[src/rtl/kyber_absorb_feeder.sv]
// Writer side of the Keccak input FIFO: streams message RAM words (plus an
// optional XOF index tail word) into the core FIFO, then waits for the permutation.
module kyber_absorb_feeder #(
    parameter int ADDR_W = 8
) (
    input  logic              clk,
    input  logic              rst,
    input  logic              cmd_valid,
    output logic              cmd_ready,
    input  logic [ADDR_W-1:0] cmd_base,
    input  logic [5:0]        cmd_words,
    input  logic [1:0]        cmd_mode,
    input  logic              cmd_append,
    input  logic [7:0]        cmd_i,
    input  logic [7:0]        cmd_j,
    output logic              mem_ren,
    output logic [ADDR_W-1:0] mem_addr,
    input  logic [31:0]       mem_rdata,
    input  logic              ififo_full,
    input  logic              ififo_empty,
    input  logic              keccak_ready,
    output logic              ififo_wen,
    output logic [31:0]       ififo_din,
    output logic              ififo_absorb,
    output logic [1:0]        ififo_mode,
    output logic              ififo_last,
    output logic              busy,
    output logic              done
);

    typedef enum logic [2:0] {
        IDLE, READ, LATCH, WRITE, TAIL, WAIT, DONE
    } state_t;

    state_t            state;
    logic [ADDR_W-1:0] base_q;
    logic [5:0]        words_q;
    logic [1:0]        mode_q;
    logic              append_q;
    logic [7:0]        i_q;
    logic [7:0]        j_q;
    logic [5:0]        idx;
    logic [31:0]       data_q;
    logic              seen_low;

    logic       accept;
    logic [6:0] idx_next;
    logic       wr_word;
    logic       wr_tail;

    assign accept   = cmd_valid && (state == IDLE);
    assign idx_next = {1'b0, idx} + 7'd1;
    assign wr_word  = (state == WRITE);
    assign wr_tail  = (state == TAIL);

    always_ff @(posedge clk) begin
        if (rst) begin
            state    <= IDLE;
            base_q   <= '0;
            words_q  <= '0;
            mode_q   <= '0;
            append_q <= 1'b0;
            i_q      <= '0;
            j_q      <= '0;
            idx      <= '0;
            data_q   <= '0;
            seen_low <= 1'b0;
        end else begin
            unique case (state)
                IDLE: begin
                    if (accept) begin
                        base_q   <= cmd_base;
                        words_q  <= cmd_words;
                        mode_q   <= cmd_mode;
                        append_q <= cmd_append;
                        i_q      <= cmd_i;
                        j_q      <= cmd_j;
                        idx      <= '0;
                        seen_low <= 1'b0;
                        if (cmd_words == 6'd0 && !cmd_append)
                            state <= DONE;
                        else if (cmd_words != 6'd0)
                            state <= READ;
                        else
                            state <= TAIL;
                    end
                end
                READ: state <= LATCH;
                LATCH: begin
                    data_q <= mem_rdata;
                    state  <= WRITE;
                end
                WRITE: begin
                    // data_q is held untouched while the FIFO back-pressures
                    if (!ififo_full) begin
                        idx <= idx + 6'd1;
                        if (idx_next < {1'b0, words_q})
                            state <= READ;
                        else if (append_q)
                            state <= TAIL;
                        else
                            state <= WAIT;
                    end
                end
                TAIL: begin
                    if (!ififo_full)
                        state <= WAIT;
                end
                WAIT: begin
                    // a stale DONE level from the previous job must not end this one
                    if (!keccak_ready)
                        seen_low <= 1'b1;
                    if (seen_low && keccak_ready && ififo_empty)
                        state <= DONE;
                end
                DONE: state <= IDLE;
                default: state <= IDLE;
            endcase
        end
    end

    assign cmd_ready    = (state == IDLE);
    assign busy         = (state != IDLE);
    assign done         = (state == DONE);
    assign mem_ren      = (state == READ);
    assign mem_addr     = mem_ren ? base_q + ADDR_W'(idx) : '0;
    assign ififo_wen    = (wr_word || wr_tail) && !ififo_full;
    assign ififo_absorb = ififo_wen;
    assign ififo_mode   = mode_q;

    always_comb begin
        ififo_din = '0;
        if (wr_word)
            ififo_din = data_q;
        else if (wr_tail)
            ififo_din = {16'h0, i_q, j_q};
    end

    assign ififo_last = ififo_wen &&
        (wr_tail || (!append_q && idx_next == {1'b0, words_q}));

endmodule

[config.mk]
export PLATFORM = ihp-sg13g2
export DESIGN_NAME = kyber_absorb_feeder
export DESIGN_NICKNAME = d
export VERILOG_FILES = /design/src/rtl/kyber_absorb_feeder.sv
export SDC_FILE = /design/constraint.sdc
export NUM_CORES = 1
export LEC_CHECK = 0
export BUFFER_PORTS_ARGS = -buffer_cell sg13g2_buf_2
export CAP_MARGIN = 30
export CORE_UTILIZATION = 54
export DETAILED_ROUTE_END_ITERATION = 10
export PLACE_DENSITY = 0.82
export SLEW_MARGIN = 10
export SYNTH_ARGS = -nofsm -noshare
export SYNTH_HDL_FRONTEND = slang
export SYNTH_SLANG_ARGS = --single-unit
[constraint.sdc]
create_clock -name clk -period 1.3 [get_ports clk]
set_input_delay 0.13 -clock clk [delete_from_list [all_inputs] [get_ports clk]]
set_output_delay 0.13 -clock clk [all_outputs]
set_load 0.05 [all_outputs]
==> results of run 1 <==
==> timing repair <==
| action | 4_1_cts | 5_1_grt |
|---|---|---|
| hold buffers | 66 | 0 |
| endpoints found under the hold margin | 65 | 0 |
| gates resized for setup | 133 | 66 |
| pin swaps | 33 | 26 |
| setup buffers | 20 | 20 |
| gates cloned | 0 | 0 |
| endpoints found under the setup margin | 44 | 70 |
==> cell families after synthesis <==
family          count (synthesis)  share of synthesized area
mux                             1                   0.002325
other cells                     1                  0.0009299
xor+xnor                       16                    0.02976
buf+inv                        72                    0.08276
flops                          75                     0.4708
compound gates                129                     0.1596
simple gates                  248                     0.2539
==> metal layers <==
metal / routed length, um / global-route usage / share of wire / vias to the layer above
Metal2: 14670 / 0.4115 / 0.47 / 2875
Metal3: 10260 / 0.1677 / 0.33 / 763
Metal4: 6005 / 0.02923 / 0.19 / 30
Metal5: 143 / 0 / 0.0046 / -
Metal1: - / - / - / 2453
==> registers in the layout (all words and copies together) (netlist names) <==
register and flops:
append_q 1, base_q 8, data_q 32, i_q 8, idx 6, ififo_mode 2
j_q 8, seen_low 1, state 3, words_q 6
==> worst min-delay path: stages <==
cell	delay, ns
buf_2	0.12
a22oi_1	0.10
nor3_1	0.05
==> cells in the mapped netlist <==
master	instances	area, sq um
o21ai_1	18	163.3
and4_1	2	29.03
tiehi	1	7.258
buf_8	5	117.9
xor2_1	3	43.55
inv_1	29	157.9
a221oi_1	5	72.58
and2_1	25	226.8
nor2b_1	6	54.43
a22oi_1	21	227.8
buf_16	1	45.36
xnor2_1	13	188.7
nor3_2	1	16.33
buf_2	11	99.79
nand4_1	5	54.43
buf_1	21	152.4
nor3_1	8	72.58
and2_2	1	10.89
mux2_1	1	18.14
nand3b_1	3	38.10
a21oi_1	82	743.9
dfrbpq_1	75	3674
nand2_1	154	1118
a21o_1	3	38.10
buf_4	5	72.58
or3_1	3	38.10
nand2b_1	3	27.22
nand3_1	3	27.22
nor4_1	3	32.66
nor2_1	27	196.0
nor2_2	2	21.77
or2_1	2	18.14
==> layout make-up <==
class,instances,share of cell area
Timing Repair Buffer,285,0.3268
Sequential cell,75,0.2921
Multi-Input combinational cell,394,0.2848
Tie cell,75,0.04308
Clock buffer,27,0.03676
Inverter,29,0.01436
Clock inverter,5,0.002154
==> metrics by stage <==
step           cell area, sq um  hold WS (ns)
3_5_place_dp               9527        0.2889
2_1_floorplan              8370        0.2358
6_report                  12640       0.08459
4_1_cts                   12120       0.04632
3_3_place_gp               9527        0.2843
5_1_grt                   12640       0.07454
==> final timing paths <==
kind	startpoint	to	slack, ns	cells past startpoint
setup reg to reg	idx[1]	state[2]	-0.20	7
setup / recovery	idx[1]	ififo_last	-0.46	7
hold reg to reg	ififo_mode[0]	ififo_mode[0]	0.31	2
hold / removal	ififo_full	state[1]	0.08	3
==> power by group through the flow <==
stage	sequential (uW)	combinational (uW)	clock, uW
after global placement	3860	1950	0
after CTS	3860	2500	1710
after detailed placement	3880	2010	0
final	3920	3250	1790
after floorplan	3830	1450	0
after global routing	3940	3400	1880
==> metrics.cfg, run 1 <==
[routing]
drt_iter0_markers = 984
route.vias.total = 6121
routed_via_density = 6.878
avgRoutedWirePerCell_um = 34.92
routed_wl_mm = 31.08
drc = 0
ant_nets = 0
drtPass1Iterations = 5

[clock_tree]
h-tree-depth = 4
clkTransAtPathRegs_ns = 0.04
cts_buffers = 17
root_buffer = buf_4
cts_tree = done
clock_path_buffers = 2
cts.sinks = 75
clk_latency_ns = 0.35

[sta]
finalCriticalPeriod_ns = 1.763
max_slew_margin = 0.8691
layout_setup_ws_ns = -0.4633
drv_fanout = 1
hold_viol_final = 0
tightest_slew_ns = 0.3283
totalNegativeSetupSlack_ns = -8.658
rsz0062_at_grt = yes
finalCritPeriodShare = 1.356
setup_viol = 53
max_freq_mhz = 567.1
final.setup_skew_ns = 0.008851
maxSlewViolCount = 0

[setup_path]
critical_path_required_ns = 1.17
worst-path-max-fanout = 8
cp_num_buf_inv = 1
critical_path.slowest_cell = dfrbpq_2
max_stage_delay_ns = 0.26
timing_worst_setup_path_type = reg2out
arrival_ns = 1.63
start_kind = flip-flop
cpLargestDelayFamily = compound AO/OA/AOI/OAI gates
endpoint_kind = primary output
crit_chain = nand3_1 > mux2_1 > or2_1 > a221oi_1 > a21oi_2 > nor2b_2 > buf_8

[power_and_ir_drop]
swShare = 0.3172
powerDensity_mw_per_mm2 = 708.8
pwr-share-seq = 0.438
clkPwrFrac = 0.199
power.total_uw = 8956
p_switching_uw = 2841
p_int_uw = 6115
power_leakage_uw = 0.2462
comb_power_share = 0.362
ir_drop_uv = 15400

[finish]
multi_input_area_sq_mm = 0.003598
fin_nets = 948
antenna_cells = 0
fin_cells = 890
final_cell_mix = nand2_1 (152), buf_2 (90), a21oi_1 (81)
area_delta_synth_final_pct = 61.88
nFillCells = 324
layout-drive-gt1-share = 0.2663
area.sequential_sq_mm = 0.003690
final_common_cell = nand2_1
postLayoutCoreUtil = 0.9022

[global_route]
grt_overflow = 0
track_usage = 0.1438
grt_pass1_vias = 5204
antenna_found_initial = 0
grt_pass1_wl_mm = 38.33
grt_max_degree = 17

[status]
outcome = finished, violations left
violations = fanout limit, setup timing

[yosys]
yosysSeqAreaShare = 0.4708
synth_area_sq_mm = 0.007806
ys_ff_latch = 75
synth_warnings = 1
avgSynthCellArea_sq_um = 14.40
netlist_instances = 542
synth_cell_types = 32

[place]
place_ws_ns = -0.01459
port_buffers = 119
dp.cells = 761
gp_congestion = 0.5532
dp_hpwl_mm = 14.28

[hold_path]
hold_path.class = in2reg

[floorplan]
core_sq_mm = 0.01401
die_h_um = 155.2
ios = 120
rows = 31
die_x_um = 155.2
initial_core_util = 0.5573
fp.dieArea_sq_mm = 0.02409
nWellTaps = 0

[run]
maxCapViolations = 0

Power figures use the tool's default switching activity.
==> run 2: changes to the inputs <==
--- a/config.mk
+++ b/config.mk
@@ -5,11 +5,12 @@
 export SDC_FILE = /design/constraint.sdc
 export NUM_CORES = 1
 export LEC_CHECK = 0
-export BUFFER_PORTS_ARGS = -buffer_cell sg13g2_buf_2
 export CAP_MARGIN = 30
-export CORE_UTILIZATION = 54
+export CORE_UTILIZATION = 68
 export DETAILED_ROUTE_END_ITERATION = 10
-export PLACE_DENSITY = 0.82
+export DONT_BUFFER_PORTS = 1
+export GPL_ROUTABILITY_DRIVEN = 0
+export PLACE_DENSITY = 0.88
 export SLEW_MARGIN = 10
 export SYNTH_ARGS = -nofsm -noshare
 export SYNTH_HDL_FRONTEND = slang
==> constraint.sdc (replaced) <==
create_clock -name clk -period 2.1 [get_ports clk]
set_input_delay 0.21 -clock clk [delete_from_list [all_inputs] [get_ports clk]]
set_output_delay 0.21 -clock clk [all_outputs]
set_load 0.05 [all_outputs]
==> metrics.cfg, run 2 (synthesis gave the netlist of run 1 again) <==
[status]
outcome = finished, violations left
violations = fanout limit

[clock_tree]
clkTransAtPathRegs_ns = 0.03
root_buffer = buf_4
clk_latency_ns = 0.33
clock_path_buffers = 2
cts_tree = done
cts_buffers = 17
h-tree-depth = 4
cts.sinks = 75

[setup_path]
worst-path-max-fanout = 7
arrival_ns = 1.72
critical_path_required_ns = 1.89
endpoint_kind = primary output
start_kind = flip-flop
critPathLaunch = idx[2]
reg2reg_from = state[0]
timing_worst_setup_path_type = reg2out

[sta]
totalNegativeSetupSlack_ns = 0
setup_viol = 0
drv_fanout = 1
finalCriticalPeriod_ns = 1.930
hold_viol_final = 0
finalCritPeriodShare = 0.9192
max_freq_mhz = 518.1
maxSlewViolCount = 0
max_slew_margin = 0.8223
rsz0062_at_grt = no
final.setup_skew_ns = 0.004655
tightest_slew_ns = 0.4455

[finish]
antenna_cells = 0
final_common_cell = nand2_1
layout-drive-gt1-share = 0.03487
final_cell_mix = nand2_1 (154), a21oi_1 (82), dfrbpq_1 (75), tiehi (75), dlygate4sd3_1 (66)
fin_cells = 717
largest_reg_flops = 32
top_register = data_q
nFillCells = 320
fin_nets = 785
area_delta_synth_final_pct = 25.29

[power_and_ir_drop]
ir_drop_uv = 8220
powerDensity_mw_per_mm2 = 468.3
power_leakage_uw = 0.1478

[routing]
routed_wl_mm = 19.34
drc = 0
route.vias.total = 4494
ant_nets = 0
routed_via_density = 6.268
avgRoutedWirePerCell_um = 26.97
drt_iter0_markers = 444
drtPass1Iterations = 5

[floorplan]
initial_core_util = 0.7177
nWellTaps = 0
ios = 120
rows = 27
die_x_um = 142.1
fp.dieArea_sq_mm = 0.02020
core_sq_mm = 0.01088
die_h_um = 142.1

[global_route]
track_usage = 0.1301
grt_pass1_vias = 4260
grt_pass1_wl_mm = 29.50
antenna_found_initial = 0
grt_overflow = 0
grt_max_degree = 74

[hold_path]
min_from = ififo_full
hold_path.class = in2reg

[place]
dp.cells = 617
port_buffers = 0
dp_hpwl_mm = 12.07

[run]
maxCapViolations = 0

-- run 2: timing repair --
item,in CTS,in global routing
setup buffers,0,0
endpoints found under the setup margin,0,1
gates resized for setup,0,1
hold buffers,64,2
hold endpoints to repair,73,2
-- run 2: worst paths after layout --
| path | depth (start not counted) | end | slack, ns |
|---|---|---|---|
| min | 2 | state[1] | 0.03 |
| min reg2reg | 2 | data_q[22] | 0.30 |
| max reg2reg | 8 | append_q | 0.33 |
| max | 8 | ififo_last | 0.17 |
-- run 2: stage by stage --
step / worst slack [ns] / power [uW] / hold slack [ns] / util / instance area (sq um)
5_1_grt: 0.01636 / 4772 / 0.003528 / 0.8992 / 9780
3_3_place_gp: 0.5507 / 3400 / 0.2812 / 0.7534 / 8194
2_1_floorplan: 0.2725 / 3241 / 0.2766 / - / 8343
4_1_cts: 0.1457 / 4495 / 0.002807 / 0.8881 / 9658
6_report: 0.1698 / 4580 / 0.02769 / 0.8992 / 9780
3_5_place_dp: 0.5075 / 3442 / 0.2867 / 0.7534 / 8194
-- run 2: final cells by class --
type / count / area [sq um] / area share
Timing Repair Buffer: 122 / 1506 / 0.1540
Clock inverter: 5 / 27.22 / 0.002783
Clock buffer: 17 / 391.9 / 0.04007
Multi-Input combinational cell: 394 / 3478 / 0.3557
Inverter: 29 / 157.9 / 0.01614
Sequential cell: 75 / 3674 / 0.3757
Tie cell: 75 / 544.3 / 0.05566
-- run 2: power breakdown --
group | switching, uW | internal [uW]
registers | 128 | 2270
logic | 823 | 377
clock network | 399 | 580
-- run 2: per-layer routing --
| layer | track usage | routed length [um] | vias to the layer above |
|---|---|---|---|
| Metal1 | - | - | 2118 |
| Metal2 | 0.3625 | 10200 | 2101 |
| Metal3 | 0.1716 | 7466 | 270 |
| Metal4 | 0.01015 | 1660 | 5 |
| Metal5 | 0 | 15 | - |
-- run 2: critical path: stages, from the launching register on --
cell	delay (ns)
dfrbpq_1	0.22
buf_1	0.18
nand3_1	0.18
mux2_1	0.16
or2_1	0.11
a221oi_1	0.20
a21oi_1	0.12
nor2b_1	0.11
buf_8	0.12
==> run 3: changes to the inputs <==
--- a/config.mk
+++ b/config.mk
@@ -5,12 +5,14 @@
 export SDC_FILE = /design/constraint.sdc
 export NUM_CORES = 1
 export LEC_CHECK = 0
-export CAP_MARGIN = 30
-export CORE_UTILIZATION = 68
+export CELL_PAD_IN_SITES_DETAIL_PLACEMENT = 1
+export CELL_PAD_IN_SITES_GLOBAL_PLACEMENT = 2
+export CORE_UTILIZATION = 43
+export CTS_BUF_LIST = sg13g2_buf_4 sg13g2_buf_8
 export DETAILED_ROUTE_END_ITERATION = 10
 export DONT_BUFFER_PORTS = 1
 export GPL_ROUTABILITY_DRIVEN = 0
-export PLACE_DENSITY = 0.88
+export PLACE_DENSITY_LB_ADDON = 0.1
 export SLEW_MARGIN = 10
 export SYNTH_ARGS = -nofsm -noshare
 export SYNTH_HDL_FRONTEND = slang
==> metrics.cfg, run 3 (synthesis gave the netlist of run 1 again) <==
[floorplan]
rows = 35
nWellTaps = 0
die_x_um = 169.7
die_h_um = 169.7
core_sq_mm = 0.01778
fp.dieArea_sq_mm = 0.02881
ios = 120
initial_core_util = 0.4390

[clock_tree]
cts_buffers = 17
h-tree-depth = 4
clkTransAtPathRegs_ns = 0.03
cts_setup_buffers = 0
cts.sinks = 75
cts_tree = done
root_buffer = buf_4
clock_path_buffers = 2
clk_latency_ns = 0.34

[power_and_ir_drop]
comb_power_share = 0.258
p_int_uw = 3237
p_switching_uw = 1314
powerDensity_mw_per_mm2 = 462.0
ir_drop_uv = 5315
pwr-share-seq = 0.526
clkPwrFrac = 0.216
swShare = 0.2888
power_leakage_uw = 0.4778

[setup_path]
start_kind = flip-flop
critical_path_required_ns = 1.89
worst-path-max-fanout = 8
endpoint_kind = primary output
timing_worst_setup_path_type = reg2out
arrival_ns = 1.71

[sta]
hold_viol_final = 0
tightest_slew_ns = 0.4458
final.setup_skew_ns = 0.008875
max_freq_mhz = 521.9
finalCriticalPeriod_ns = 1.916
max_slew_margin = 0.8222
finalCritPeriodShare = 0.9124
totalNegativeSetupSlack_ns = 0
drv_fanout = 1
setup_viol = 0
layout_setup_ws_ns = 0.1840
rsz0062_at_grt = no
maxSlewViolCount = 0

[hold_path]
hold_path.class = in2reg

[routing]
routed-wl-metal4_um = 541
metal3_length_mm = 7.778
drc = 0
wl_metal2_mm = 10.92
routed_via_density = 5.637
drtPass1Iterations = 4
top_layer = Metal5
ant_nets = 0
routed_wl_mm = 19.25
route.vias.total = 4070
avgRoutedWirePerCell_um = 26.66
drt_iter0_markers = 152

[place]
dp.cells = 618
place_ws_ns = 0.4920
port_buffers = 0
dp_hpwl_mm = 13.85

[global_route]
track_usage = 0.08883
grt_max_degree = 73
grt_pass1_wl_mm = 28.81
grt_pass1_vias = 4276
antenna_found_initial = 0
grt_overflow = 0

[finish]
antenna_cells = 0
top_register = data_q
fin_nets = 790
final_common_cell = nand2_1
postLayoutCoreUtil = 0.5541
area_delta_synth_final_pct = 26.22
largest_reg_flops = 32
fin_cells = 722
layout-drive-gt1-share = 0.04432
final_cell_mix = nand2_1 (154), a21oi_1 (82), dfrbpq_1 (75), tiehi (75), dlygate4sd3_1 (68)

[status]
violations = fanout limit
outcome = finished, violations left

[run]
maxCapViolations = 0

==> run 3: changes by cell type in the layout (fill, tap and decap cells not counted) <==
cell | previous run | this run
nor3_1 | 8 | 7
inv_1 | 34 | 28
buf_1 | 52 | 55
inv_2 | 0 | 6
dlygate4sd3_1 | 66 | 68
nor3_2 | 1 | 2
==> run 3: path summary, 6_finish.rpt <==
path / end / cells after the start / slack, ns / start
hold reg to reg: data_q[24] / 2 / 0.30 / data_q[24]
setup / recovery: ififo_din[12] / 7 / 0.18 / state[1]
hold / removal: state[1] / 2 / 0.03 / ififo_full
setup reg to reg: i_q[7] / 9 / 0.30 / state[2]
==> run 3: area by class of cell <==
| type | instances | area [sq um] |
|---|---|---|
| clock buffers | 17 | 391.9 |
| clock inverters | 5 | 27.22 |
| fillers | 1234 | 7929 |
| inverters | 29 | 168.7 |
| multi-input cells | 394 | 3485 |
| flip-flops and latches | 75 | 3674 |
| tie cells | 75 | 544.3 |
| repair buffers | 127 | 1560 |
==> run 3: layer usage <==
layer   global-route usage  up-vias
Metal5                   0        -
Metal4            0.003006        5
Metal3              0.1290       75
Metal2              0.2356     1868
Metal1                   -     2122
==> run 3: metrics by stage <==
stage	hold slack (ns)	total power (uW)	instance area [sq um]
after global routing	0.007371	4790	9852
after floorplan	0.2766	3241	8343
after detailed placement	0.2883	3478	8201
after CTS	0.001034	4567	9714
final	0.03497	4552	9852
after global placement	0.2841	3448	8201
==> run 3: power groups by stage <==
stage	sequential, uW	clock, uW	combinational [uW]
after detailed placement	2420	0	1060
after CTS	2400	1000	1170
after floorplan	2370	0	874
after global routing	2420	1060	1310
final	2400	981	1180
after global placement	2410	0	1040
==> run 3: what timing repair did <==
| action | in CTS | in global routing |
|---|---|---|
| gates resized for setup | 0 | 8 |
| endpoints found under the setup margin | 0 | 9 |
| hold buffers | 67 | 1 |
| hold endpoints to repair | 73 | 1 |
==> run 3: worst max-delay path, cell delays in order (launching register included) <==
cell and delay, ns:
dfrbpq_1 0.21, buf_1 0.13, nor2_1 0.16, and2_1 0.23, buf_1 0.20, buf_2 0.17
a22oi_1 0.12, inv_2 0.15
